[src/rtl/sprite_pkg.sv]
// sprite_pkg: animation state type, coordinate width and frame-size helper
// shared by the sprite address generator and its animation sequencer.
package sprite_pkg;
    typedef enum logic {IDLE, PLAY} anim_state_t;
    localparam int COORD_W = 10;
    function automatic int frame_size(input int w, input int h);
        return w * h;
    endfunction
endpackage

[src/rtl/sprite_anim_fsm.sv]
// sprite_anim_fsm: play/stop animation sequencer; advances the displayed frame
// every TICKS_PER_FRAME video frames and keeps the frame's ROM base address.
module sprite_anim_fsm
    import sprite_pkg::*;
#(
    parameter int NUM_FRAMES      = 8,
    parameter int TICKS_PER_FRAME = 6,
    parameter int LOOP            = 1,
    parameter int FRAME_SIZE      = 6144,
    parameter int ADDR_W          = 16,
    parameter int IDX_W           = $clog2(NUM_FRAMES)
) (
    input  logic              vga_clk,
    input  logic              reset_n,
    input  logic              frame_tick,
    input  logic              play,
    input  logic              stop,
    output logic              busy,
    output logic              anim_done,
    output logic [IDX_W-1:0]  frame_idx,
    output logic [ADDR_W-1:0] frame_base
);
    localparam int TICK_W = $clog2(TICKS_PER_FRAME > 1 ? TICKS_PER_FRAME : 2);

    anim_state_t       r_state, w_state;
    logic [TICK_W-1:0] r_tick_cnt, w_tick_cnt;
    logic [IDX_W-1:0]  r_frame_idx, w_frame_idx;
    logic [ADDR_W-1:0] r_frame_base, w_frame_base;
    logic              r_anim_done, w_anim_done;

    always_ff @(posedge vga_clk or negedge reset_n) begin
        if (!reset_n) begin
            r_state      <= IDLE;
            r_tick_cnt   <= '0;
            r_frame_idx  <= '0;
            r_frame_base <= '0;
            r_anim_done  <= 1'b0;
        end else begin
            r_state      <= w_state;
            r_tick_cnt   <= w_tick_cnt;
            r_frame_idx  <= w_frame_idx;
            r_frame_base <= w_frame_base;
            r_anim_done  <= w_anim_done;
        end
    end

    // stop outranks play and ticks; a request cycle never counts its tick
    always_comb begin
        w_state      = r_state;
        w_tick_cnt   = r_tick_cnt;
        w_frame_idx  = r_frame_idx;
        w_frame_base = r_frame_base;
        w_anim_done  = 1'b0;
        if (r_state == IDLE || stop) begin
            w_state      = (r_state == IDLE && play && !stop) ? PLAY : IDLE;
            w_tick_cnt   = '0;
            w_frame_idx  = '0;
            w_frame_base = '0;
        end else if (frame_tick) begin
            if (r_tick_cnt != TICK_W'(TICKS_PER_FRAME - 1)) begin
                w_tick_cnt = r_tick_cnt + TICK_W'(1);
            end else if (r_frame_idx != IDX_W'(NUM_FRAMES - 1)) begin
                w_tick_cnt   = '0;
                w_frame_idx  = r_frame_idx + IDX_W'(1);
                w_frame_base = r_frame_base + ADDR_W'(FRAME_SIZE);
            end else begin
                w_tick_cnt   = '0;
                w_frame_idx  = '0;
                w_frame_base = '0;
                w_state      = (LOOP != 0) ? PLAY : IDLE;
                w_anim_done  = (LOOP == 0);
            end
        end
    end

    assign busy       = (r_state == PLAY);
    assign anim_done  = r_anim_done;
    assign frame_idx  = r_frame_idx;
    assign frame_base = r_frame_base;
endmodule

[src/rtl/sprite_addr_gen.sv]
// sprite_addr_gen: maps VGA draw_x/draw_y onto the animated sprite ROM address.
// Define SPRITE_MIRROR_EN to add facing_left horizontal mirroring.
module sprite_addr_gen
    import sprite_pkg::*;
#(
    parameter int FRAME_W         = 64,
    parameter int FRAME_H         = 96,
    parameter int NUM_FRAMES      = 8,
    parameter int TICKS_PER_FRAME = 6,
    parameter int LOOP            = 1,
    parameter int ADDR_W          = 16
) (
    input  logic                          vga_clk,
    input  logic                          reset_n,
    input  logic [COORD_W-1:0]            draw_x,
    input  logic [COORD_W-1:0]            draw_y,
    input  logic                          frame_tick,
    input  logic [COORD_W-1:0]            pos_x,
    input  logic [COORD_W-1:0]            pos_y,
    input  logic                          play,
    input  logic                          stop,
`ifdef SPRITE_MIRROR_EN
    input  logic                          facing_left,
`endif
    output logic                          busy,
    output logic                          anim_done,
    output logic [$clog2(NUM_FRAMES)-1:0] frame_idx,
    output logic [ADDR_W-1:0]             rom_address,
    output logic                          sprite_on
);
    localparam int LW = $clog2(FRAME_W);

    logic [COORD_W:0]  w_dx, w_dy;
    logic              w_inside;
    logic [LW-1:0]     w_col;
    logic [ADDR_W-1:0] w_frame_base, w_addr;
    logic              r_sprite_on;
    logic [ADDR_W-1:0] r_rom_address;

    sprite_anim_fsm #(
        .NUM_FRAMES(NUM_FRAMES), .TICKS_PER_FRAME(TICKS_PER_FRAME), .LOOP(LOOP),
        .FRAME_SIZE(frame_size(FRAME_W, FRAME_H)), .ADDR_W(ADDR_W)
    ) u_fsm (
        .vga_clk(vga_clk), .reset_n(reset_n), .frame_tick(frame_tick), .play(play),
        .stop(stop), .busy(busy), .anim_done(anim_done), .frame_idx(frame_idx),
        .frame_base(w_frame_base)
    );

    // zero-extended subtraction: the extra top bit is the sign of the offset
    assign w_dx     = {1'b0, draw_x} - {1'b0, pos_x};
    assign w_dy     = {1'b0, draw_y} - {1'b0, pos_y};
    assign w_inside = !w_dx[COORD_W] && (w_dx[COORD_W-1:0] < COORD_W'(FRAME_W)) &&
                      !w_dy[COORD_W] && (w_dy[COORD_W-1:0] < COORD_W'(FRAME_H));
`ifdef SPRITE_MIRROR_EN
    assign w_col    = facing_left ? ~w_dx[LW-1:0] : w_dx[LW-1:0];
`else
    assign w_col    = w_dx[LW-1:0];
`endif
    assign w_addr   = w_frame_base + ((ADDR_W'(w_dy[COORD_W-1:0]) << LW) | ADDR_W'(w_col));

    always_ff @(posedge vga_clk or negedge reset_n) begin
        if (!reset_n) begin
            r_sprite_on   <= 1'b0;
            r_rom_address <= '0;
        end else begin
            r_sprite_on   <= w_inside;
            r_rom_address <= w_inside ? w_addr : '0;
        end
    end

    assign sprite_on   = r_sprite_on;
    assign rom_address = r_rom_address;
endmodule

[config.mk]
export PLATFORM = asap7
export DESIGN_NAME = sprite_addr_gen
export DESIGN_NICKNAME = d
export VERILOG_FILES = /design/src/rtl/sprite_pkg.sv /design/src/rtl/sprite_anim_fsm.sv /design/src/rtl/sprite_addr_gen.sv
export SDC_FILE = /design/constraint.sdc
export NUM_CORES = 1
export LEC_CHECK = 0
export BUFFER_PORTS_ARGS = -buffer_cell BUFx2_ASAP7_75t_R
export CAP_MARGIN = 25
export CELL_PAD_IN_SITES_DETAIL_PLACEMENT = 1
export CELL_PAD_IN_SITES_GLOBAL_PLACEMENT = 2
export CORE_UTILIZATION = 36
export CORNER = BC
export CTS_BUF_LIST = BUFx8_ASAP7_75t_R
export DETAILED_ROUTE_END_ITERATION = 8
export GPL_ROUTABILITY_DRIVEN = 0
export GPL_TIMING_DRIVEN = 0
export MAX_ROUTING_LAYER = M5
export PLACE_DENSITY = 0.86
export SLEW_MARGIN = 5
export SYNTH_ARGS = -nofsm -noshare
export SYNTH_HDL_FRONTEND = slang
export SYNTH_SLANG_ARGS = --single-unit
[constraint.sdc]
# times in ps, capacitances in fF
create_clock -name vga_clk -period 580 [get_ports vga_clk]
set_input_delay 116 -clock vga_clk [delete_from_list [all_inputs] [get_ports vga_clk]]
set_output_delay 116 -clock vga_clk [all_outputs]
set_load 2 [all_outputs]
After elaboration in Yosys (flattened, before gate mapping)
Cells that the tools add are included.
{"block": "word_totals", "register_bits": 40, "out_inout_bits": 22, "in_bits": 45, "wordCells": 49}
{"block": "op_classes", "mux": 17, "magnitude_cmp": 2, "n_bitwise": 2, "n_eq_ne": 4, "n_addsub": 6, "reduce_logical": 12}
{"cell": "two-way mux 16 bit", "n": 5}
{"cell": "subtractor 10 x 10 -> 11 bit", "n": 2}
{"cell": "two-way mux 3 bit", "n": 7}
{"cell": "< comparator 10 x 7 -> 1 bit, second input constant", "n": 2}
{"cell": "adder 16 x 13 -> 16 bit, second input constant", "n": 1}
{"cell": "adder 16 bit", "n": 1}
{"cell": "OR 16 x 6 -> 16 bit", "n": 1}
{"cell": "adder 3 x 1 -> 3 bit, second input constant", "n": 2}
{"cell": "!= test 3 bit, second input constant", "n": 2}
{"cell": "logical AND 1 bit", "n": 5}
{"cell": "two-way mux 1 bit", "n": 5}
{"cell": "!= test 2 x 1 -> 1 bit, second input constant", "n": 2}
{"cell": "zero test 1 bit", "n": 3}
{"cell": "AND reduction 3 bit", "n": 1}
{"cell": "AND reduction 2 bit", "n": 1}
{"cell": "nonzero test 2 bit", "n": 1}
{"cell": "logical OR 1 bit", "n": 1}
{"cell": "NOT 1 bit", "n": 1}

Logic depth before layout (Yosys ltp)
Gate-level depths: netlist of the first run.
{"block": "depth", "word_depth": 6, "ltp_mapped": 18, "ltp_nobuf": 17}

By module
Synthesis of the first run repeated with hierarchy kept, for this count alone.
{"block": "hier_totals", "cells_unflattened": 457, "hier_area_um2": 54.150}
{"module": "sprite_addr_gen", "area_per_inst_um2": 43.944, "cells_each": 375, "n_inst": 1, "seq_area_each_um2": 6.444}
{"module": "sprite_anim_fsm", "area_per_inst_um2": 10.206, "cells_each": 82, "n_inst": 1, "seq_area_each_um2": 4.549}

Least setup slack after synthesis of the first run
OpenSTA, ideal clock, no wires.
{"block": "synth_timing", "kind": "input-to-reg", "startpoint": "input draw_x[0]", "endpoint": "register r_rom_address[0] (netlist: rom_address[0])", "stages": 18, "n_path_buf": 1, "slack_ps": 129.1, "arrival_ps": 436.2, "setup_time_ps": 14.6, "required_ps": 565.4, "path_cell_list": "INVx1 > NAND2x1 > INVx1 > MAJx2 > MAJx2 > MAJx2 > MAJx2 > MAJx2 > MAJx2 > FAx1 > AO221x1 > OR4x1 > NOR2x1 > OA211x2 > NAND3x2 > INVx5 > BUFx12f > OA21x2"}
{"block": "synth_via", "elab_chain_len": 6}
{"element": "from (decl)", "line": "sprite_addr_gen.sv:15", "rtl": "input logic [COORD_W-1:0] draw_x,"}
{"element": "subtractor 10 x 10 -> 11 bit *", "line": "sprite_addr_gen.sv:50", "rtl": "assign w_dx = {1'b0, draw_x} - {1'b0, pos_x};"}
{"element": "< comparator 10 x 7 -> 1 bit / zero test 1 bit (equally long branches)", "line": "sprite_addr_gen.sv:52", "rtl": "assign w_inside = !w_dx[COORD_W] && (w_dx[COORD_W-1:0] < COORD_W'(FRAME_W)) &&"}
{"element": "logical AND 1 bit * (2 in a row)", "line": "sprite_addr_gen.sv:52"}
{"element": "logical AND 1 bit *", "line": "sprite_addr_gen.sv:53", "rtl": "!w_dy[COORD_W] && (w_dy[COORD_W-1:0] < COORD_W'(FRAME_H));"}
{"element": "named net w_inside", "line": "sprite_addr_gen.sv:34", "rtl": "logic w_inside;"}
{"element": "two-way mux 16 bit *", "line": "sprite_addr_gen.sv:67", "rtl": "r_rom_address <= w_inside ? w_addr : '0;"}
{"element": "to (signal assigned)", "line": "sprite_addr_gen.sv:67"}
{"element": "to (decl)", "line": "sprite_addr_gen.sv:38", "rtl": "logic [ADDR_W-1:0] r_rom_address;"}
Mark *: on every way through the listed nets, which the timed path passes. The rest lies on a longest branch.
A chain may end at the register's enable or synchronous reset.

Worst setup path after layout of the first run
{"block": "layout_timing", "startpoint": "input draw_x[0]", "endpoint": "register r_rom_address[15] (netlist: rom_address[15])"}
The elaborated chain is that of the path after synthesis.

==> results of run 1 <==
==> power groups by stage <==
| stage | logic, W | clock network [W] | registers, W |
|---|---|---|---|
| after floorplan | 0.0000615 | 0 | 0.0000457 |
| after global placement | 0.0000768 | 0 | 0.0000458 |
| after detailed placement | 0.0000775 | 0 | 0.0000458 |
| after CTS | 0.0000776 | 0.0000739 | 0.0000450 |
| after global routing | 0.0000808 | 0.0000758 | 0.0000450 |
| final | 0.0000770 | 0.0000722 | 0.0000450 |
==> final cells by class <==
cell class / instances / area [um^2]
flip-flops and latches: 29 / 11.0
tie cells: 30 / 1.31
clock buffers: 6 / 1.05
plain buffers: 3 / 0.408
clock inverters: 1 / 0.0437
well taps: 70 / 2.04
multi-input cells: 164 / 20.2
inverters: 59 / 2.68
fillers: 661 / 48.5
repair buffers: 64 / 4.67
==> metal layers <==
| metal | track usage, % | part of all wire [%] | vias up |
|---|---|---|---|
| M1 | - | - | 974 |
| M2 | 11.2 | 36 | 1254 |
| M3 | 12.2 | 51 | 97 |
| M4 | 1.84 | 6.4 | 48 |
| M5 | 2.97 | 6.9 | 0 |
| M6 | - | 0 | 0 |
| M7 | - | 0 | - |
==> cells in the mapped netlist (all sizes together), types with 3 or more instances <==
cell type	instances
AND2	21
AND3	10
AND4	4
AO21	5
AO211	3
AO221	3
BUF	3
DFFASRHQN	29
FA	4
INV	59
MAJ	13
NAND2	10
NOR2	8
OA21	16
OA211	6
OR2	9
OR3	7
OR4	3
XNOR2	25
XOR2	6
==> registers in the layout (all words and copies together) (netlist names) <==
register / flops
u_fsm.r_tick_cnt: 3
sprite_on: 1
rom_address: 16
u_fsm.frame_idx: 3
u_fsm.frame_base: 5
u_fsm.busy: 1
==> critical path, cell delays in order <==
cell,delay (ps)
BUFx2,10
INVx1,8
NAND2x1,14
INVx1,11
MAJx2,21
MAJx2,22
MAJx2,21
MAJx2,24
MAJx2,21
MAJx2,21
FAx1,35
AO221x1,24
OR4x1,26
NOR2x1,9
OA211x2,23
NAND3x2,12
INVx5,11
BUFx12f,16
OA21x2,16
==> cell families (layout without fill, tap and decap cells) <==
family	after synthesis	count (layout)	share of synthesized area, %
adder cells (fa/ha/maj)	17	17	7.34
AND/OR/NAND/NOR	73	73	20.6
AO/OA/AOI/OAI	43	43	16.2
XOR/XNOR	31	31	14.6
buffers and inverters	62	133	9.00
flip-flops	29	29	32.0
other	2	30	0.255
==> worst max-delay path by stage <==
| stage | from | endpoint | slack [ps] | cells after the start |
|---|---|---|---|---|
| CTS | draw_x[0] | rom_address[15] | 132 | 19 |
| global route | draw_x[0] | rom_address[15] | 120 | 19 |
| floorplan | draw_x[0] | rom_address[0] | 129 | 18 |
| finish | draw_x[0] | rom_address[15] | 134 | 19 |
| global placement | draw_x[0] | rom_address[6] | 97 | 19 |
| detailed placement | draw_x[0] | rom_address[6] | 98 | 19 |
==> stage by stage <==
step / hold slack, ps / instances / setup slack (ps) / util, % / total power [W]
4_1_cts: 51.5 / 426 / 132 / 47.2 / 0.000196
2_1_floorplan: 49.2 / 285 / 129 / - / 0.000107
3_3_place_gp: 50.7 / 419 / 97.0 / 46.0 / 0.000123
5_1_grt: 53.4 / 426 / 120 / 47.2 / 0.000202
6_report: 51.3 / 426 / 134 / 47.2 / 0.000194
3_5_place_dp: 51.2 / 419 / 97.6 / 46.0 / 0.000123
==> flow_metrics.env, run 1 <==
export IMPL_setup_tns_ps=0
export IMPL_powerDensity_nw_per_um2=4480
export IMPL_route_final_wire_length_um=605
export IMPL_final_common_cell="BUFx2"
export IMPL_p_switching_w=0.0000617
export IMPL_grt_pass1_vias=2498
export IMPL_period_share_pct=77.0
export IMPL_nNetsFinal=405
export IMPL_synth_main_ff_cell="DFFASRHQNx1"
export IMPL_grtUsageTotal_pct=7.51
export IMPL_insertion_delay_ps=35
export IMPL_setup_violations=0
export IMPL_fmax_mhz=2240
export IMPL_swShare_pct=31.8
export IMPL_drv_slew=0
export IMPL_setup_worst_path_end_class="flip-flop"
export IMPL_cp_arrival_ps=467
export IMPL_drive_gt1_share_pct=49.7
export IMPL_cp_max_fo=10
export IMPL_netlist_area_um2=34.4
export IMPL_worstSetupPathType="in2reg"
export IMPL_wl_m2_um=217
export IMPL_rrSetupSlack_ps=362
export IMPL_port_buffers=64
export IMPL_grt_overflow=0
export IMPL_clk_path_buf_depth=2
export IMPL_hold_path_class="reg2reg"
export IMPL_ant_nets=0
export IMPL_synthCells=257
export IMPL_die_h_um=11.8
export IMPL_hpwl_um=528
export IMPL_postCtsSetupRepairBufs=0
export IMPL_clkSlewWorstSetupHoldPaths_ps=10
export IMPL_final_cell_mix="66 x BUFx2, 58 x INVx1, 29 x DFFASRHQNx1, 29 x TIEHIx1, 22 x XNOR2x2"
export IMPL_p_leak_nw=25.5
export IMPL_cts_sinks=29
export IMPL_first_iter_violations=51
export IMPL_dieArea_um2=138
export IMPL_synth_top_cell_area_share_pct=32.0
export IMPL_fin_area_um2=43.4
export IMPL_synth_largest_area_cell="DFFASRHQNx1"
export IMPL_combPwrFrac_pct=39.6
export IMPL_synthTopCellsByArea="DFFASRHQNx1 32%, XNOR2x2 10%, INVx1 7.3%"
export IMPL_syn_area_per_cell_um2=0.134
export IMPL_route_m4_wl_um=39
export IMPL_die_w_um=11.8
export IMPL_p_int_w=0.000132
export IMPL_syn2layout_area_growth_pct=26.3
export IMPL_status="finished, final reports clean"
export IMPL_dpl_cell_area_um2=42.3
export IMPL_drcViolationCount=0
export IMPL_skew_ps=1.53
export IMPL_rsz0062_at_grt="no"
export IMPL_start_util_pct=37.4
export IMPL_relSlewSlack_pct=70.5
export IMPL_cts_buffers=5
export IMPL_cts_tree="done"
export IMPL_cts_max_level=2
export IMPL_ys_ff_latch=29
export IMPL_seqPwrFrac_pct=23.2
export IMPL_core_area_um2=91.9
export IMPL_dr_pass1_iters=3
export IMPL_worstSetupStartpointType="primary input"
export IMPL_ir_drop_mv=1.28
export IMPL_min_from="u_fsm.frame_idx[2]"
export IMPL_hold_viol=0
export IMPL_holdPathEnd="u_fsm.frame_idx[2]"
export IMPL_post_cts_resized=0
export IMPL_wl_per_cell_um=1.42
export IMPL_via_per_inst=5.57
export IMPL_grt_pass1_wl_um=1060
export IMPL_critical_path_reg2reg_endpoint="u_fsm.frame_base[15]"
export IMPL_drv_cap=0
export IMPL_vias=2373
export IMPL_holdPathStages=2
export IMPL_fin_crit_ps=446
export IMPL_placementRows=35
export IMPL_cts_root_buf="BUFx8"
export IMPL_ys_seq_area_share_pct=32.0
export IMPL_clkPwrFrac_pct=37.2
export IMPL_diodes=0
export IMPL_synth_async_reset_ratio_pct=100
export IMPL_cp_required_ps=600
export IMPL_ys_types=37
export IMPL_m3_length_um=306
export IMPL_regToRegStartpoint="u_fsm.r_tick_cnt[1]"
export IMPL_ys_warn_count=1
export IMPL_pin_count=67
export IMPL_ff2ff_path_depth=7
export IMPL_grt_max_degree=30
export IMPL_postCtsHoldBufs=0
export IMPL_worstMarginPinSlew_ps=94.4
(Power assumes the default switching activity.)
==> run 2: changes to the inputs <==
- CORE_UTILIZATION: 36 -> 32
- PLACE_DENSITY: 0.86 -> 0.81
- clock period: 580 -> 370 ps (I/O delays scaled with it)
==> run 2 against run 1 <==
Against the previous run: the flow now finishes with violations (negative setup slack); first-iteration DRC count rose by 7.8%; clock skew fell by 0.15 ps; clock-buffer cell count did not move; total power rose by 60%; register-to-register slack got worse by 210 ps; clock power rose by 58%; cell count rose by 3.5%; sequential power rose by 57%; sequential share of layout area fell by 0.86 points; hold slack improved by 0.51 ps; wire length rose by 3.5%; largest cell class unchanged; largest power group unchanged.
==> flow_metrics.env, run 2 (synthesized netlist as in run 1, its figures left out) <==
export IMPL_cts_tree="done"
export IMPL_critPathSlowestCell="FAx1"
export IMPL_relSlewSlack_pct=70.9
export IMPL_fmax_mhz=2680
export IMPL_clkPwrFrac_pct=36.8
export IMPL_final_cell_mix="64 x BUFx2, 56 x INVx1, 29 x DFFASRHQNx1, 29 x TIEHIx1, 22 x XNOR2x2"
export IMPL_status="finished with violations"
export IMPL_cts_root_buf="BUFx8"
export IMPL_grt_overflow=0
export IMPL_grtUsageTotal_pct=6.96
export IMPL_hold_path_class="reg2reg"
export IMPL_setup_violations=14
export IMPL_ir_drop_mv=2.79
export IMPL_clkSlewWorstSetupHoldPaths_ps=10
export IMPL_drive_gt1_share_pct=51.8
export IMPL_swShare_pct=31.9
export IMPL_via_per_inst=5.40
export IMPL_cp_max_fo=4
export IMPL_insertion_delay_ps=35
export IMPL_cts_max_level=2
export IMPL_cts_sinks=29
export IMPL_seqPwrFrac_pct=22.7
export IMPL_setup_tns_ps=-26.1
export IMPL_route_final_wire_length_um=626
export IMPL_grt_m4_usage_pct=1.66
export IMPL_vias=2380
export IMPL_diodes=0
export IMPL_die_w_um=12.4
export IMPL_worstSetupStartpoint="draw_x[0]"
export IMPL_worstSetupStartpointType="primary input"
export IMPL_p_int_w=0.000211
export IMPL_clk_path_buf_depth=2
export IMPL_holdPathStages=2
export IMPL_regToRegStartpoint="u_fsm.r_tick_cnt[1]"
export IMPL_slowest_delay_ps=36
export IMPL_wl_per_cell_um=1.42
export IMPL_dr_pass1_iters=3
export IMPL_critical_path_reg2reg_endpoint="u_fsm.frame_base[15]"
export IMPL_violations="negative setup slack"
export IMPL_setup_ws_ps=-3.22
export IMPL_nNetsFinal=414
export IMPL_total_power_w=0.000310
export IMPL_m3_usage_pct=11.5
export IMPL_min_from="u_fsm.frame_idx[2]"
export IMPL_largest_register_ffs=16
export IMPL_holdWs_ps=51.9
export IMPL_grt_pass1_vias=2493
export IMPL_grt_pass1_wl_um=1070
export IMPL_ff2ff_path_depth=7
export IMPL_m2_usage_pct=10.4
export IMPL_cp_common_cell="MAJx2"
export IMPL_rsz0062_at_grt="yes"
export IMPL_dp_slack_ps=-69.8
export IMPL_syn2layout_area_growth_pct=30.7
export IMPL_grt_max_degree=30
export IMPL_period_share_pct=101
export IMPL_drv_slew=0
export IMPL_cp_required_ps=391
export IMPL_hpwl_um=532
export IMPL_placementRows=38
export IMPL_dieArea_um2=153
export IMPL_core_area_um2=106
export IMPL_worstMarginPinSlew_ps=93.0
export IMPL_first_iter_violations=55
export IMPL_crit_path_cell_trace="BUFx12f > INVx8 > NAND2x2 > INVx2 > MAJx2 > MAJx2 > MAJx2 > MAJx2 > MAJx2 > MAJx2 > FAx1 > AO221x1 > OR4x1 > NOR2x1 > OA211x2 > NAND3x2 > INVx5 > BUFx6f > AND3x1"
export IMPL_die_h_um=12.4
export IMPL_drcViolationCount=0
export IMPL_p_leak_nw=27.0
export IMPL_cts_buffers=5
export IMPL_fin_crit_ps=373
export IMPL_p_switching_w=0.0000989
export IMPL_combPwrFrac_pct=40.4
export IMPL_grt_busiest_layer="M3"
export IMPL_setup_worst_path_end_class="flip-flop"
export IMPL_final_common_cell="BUFx2"
export IMPL_start_util_pct=32.5
export IMPL_drv_cap=0
export IMPL_worstSetupPathType="in2reg"
export IMPL_cp_arrival_ps=394
export IMPL_hold_viol=0
export IMPL_pin_count=67
export IMPL_skew_ps=1.38
export IMPL_rrSetupSlack_ps=154
export IMPL_utilization_pct=42.4
export IMPL_ant_nets=0
export IMPL_holdPathEnd="u_fsm.frame_idx[2]"
export IMPL_powerDensity_nw_per_um2=6900
export IMPL_port_buffers=64
## run 2: cell count changes in the layout (fill, tap and decap cells not counted)
cell,before,now
INVx2,0,1
BUFx2,66,64
INVx8,0,1
NAND2x1,10,9
BUFx12f,1,2
NAND2x2,0,1
BUFx4f,0,2
INVx1,58,56
BUFx6f,0,2
BUFx3,0,6
## run 2: area by class of cell
class,instances,area [um^2]
buffer,3,0.408
clock buffer,6,1.05
clock inverter,1,0.0437
fill,727,60.9
inverter,59,2.80
multi-input combinational,164,20.2
sequential,29,11.0
tap,76,2.22
tie,30,1.31
timing repair buffer,73,5.83
## run 2: worst max-delay path by stage
stage / endpoint / slack (ps) / cells after the start
2_1_floorplan: rom_address[15] / -27 / 18
3_3_place_gp: rom_address[15] / -68 / 19
3_5_place_dp: rom_address[15] / -70 / 19
4_1_cts: rom_address[11] / -10 / 19
5_1_grt: rom_address[15] / -14 / 19
6_report: rom_address[11] / -3 / 19
## run 2: metal layers
metal | part of all wire [%] | wire length (um) | vias to the layer above
M1 | - | - | 992
M6 | 0 | 0 | 0
M2 | 37 | 230 | 1255
M4 | 6.2 | 39 | 43
M3 | 50 | 314 | 90
M7 | 0 | 0 | -
M5 | 6.7 | 42 | 0
## run 2: stage by stage
stage | cell area (um^2) | std cells
final | 44.9 | 441
after global routing | 44.9 | 441
after CTS | 44.7 | 439
after detailed placement | 42.6 | 425
after global placement | 42.6 | 425
after floorplan | 35.8 | 285
## run 2: worst max-delay path, delay by kind of cell
| family | cells | cell delay (ps) |
|---|---|---|
| compound gates | 2 | 49 |
| fa+ha+maj | 7 | 154 |
| buf+inv | 5 | 44 |
| simple gates | 5 | 69 |
## run 2: repair_timing
action / in CTS / in global routing
setup buffers: 6 / 2
hold buffers: 0 / 0
cloned: 1 / 0
resized for setup: 9 / 0
pin swaps: 15 / 7
endpoints found under the setup margin: 17 / 16
hold endpoints to repair: 0 / 0
## run 2: power groups by stage
stage	clock (W)	sequential (W)	combinational (W)
after floorplan	0	0.0000716	0.0000968
after global placement	0	0.0000718	0.000122
after detailed placement	0	0.0000719	0.000123
after CTS	0.000117	0.0000705	0.000126
after global routing	0.000121	0.0000706	0.000131
final	0.000114	0.0000705	0.000125
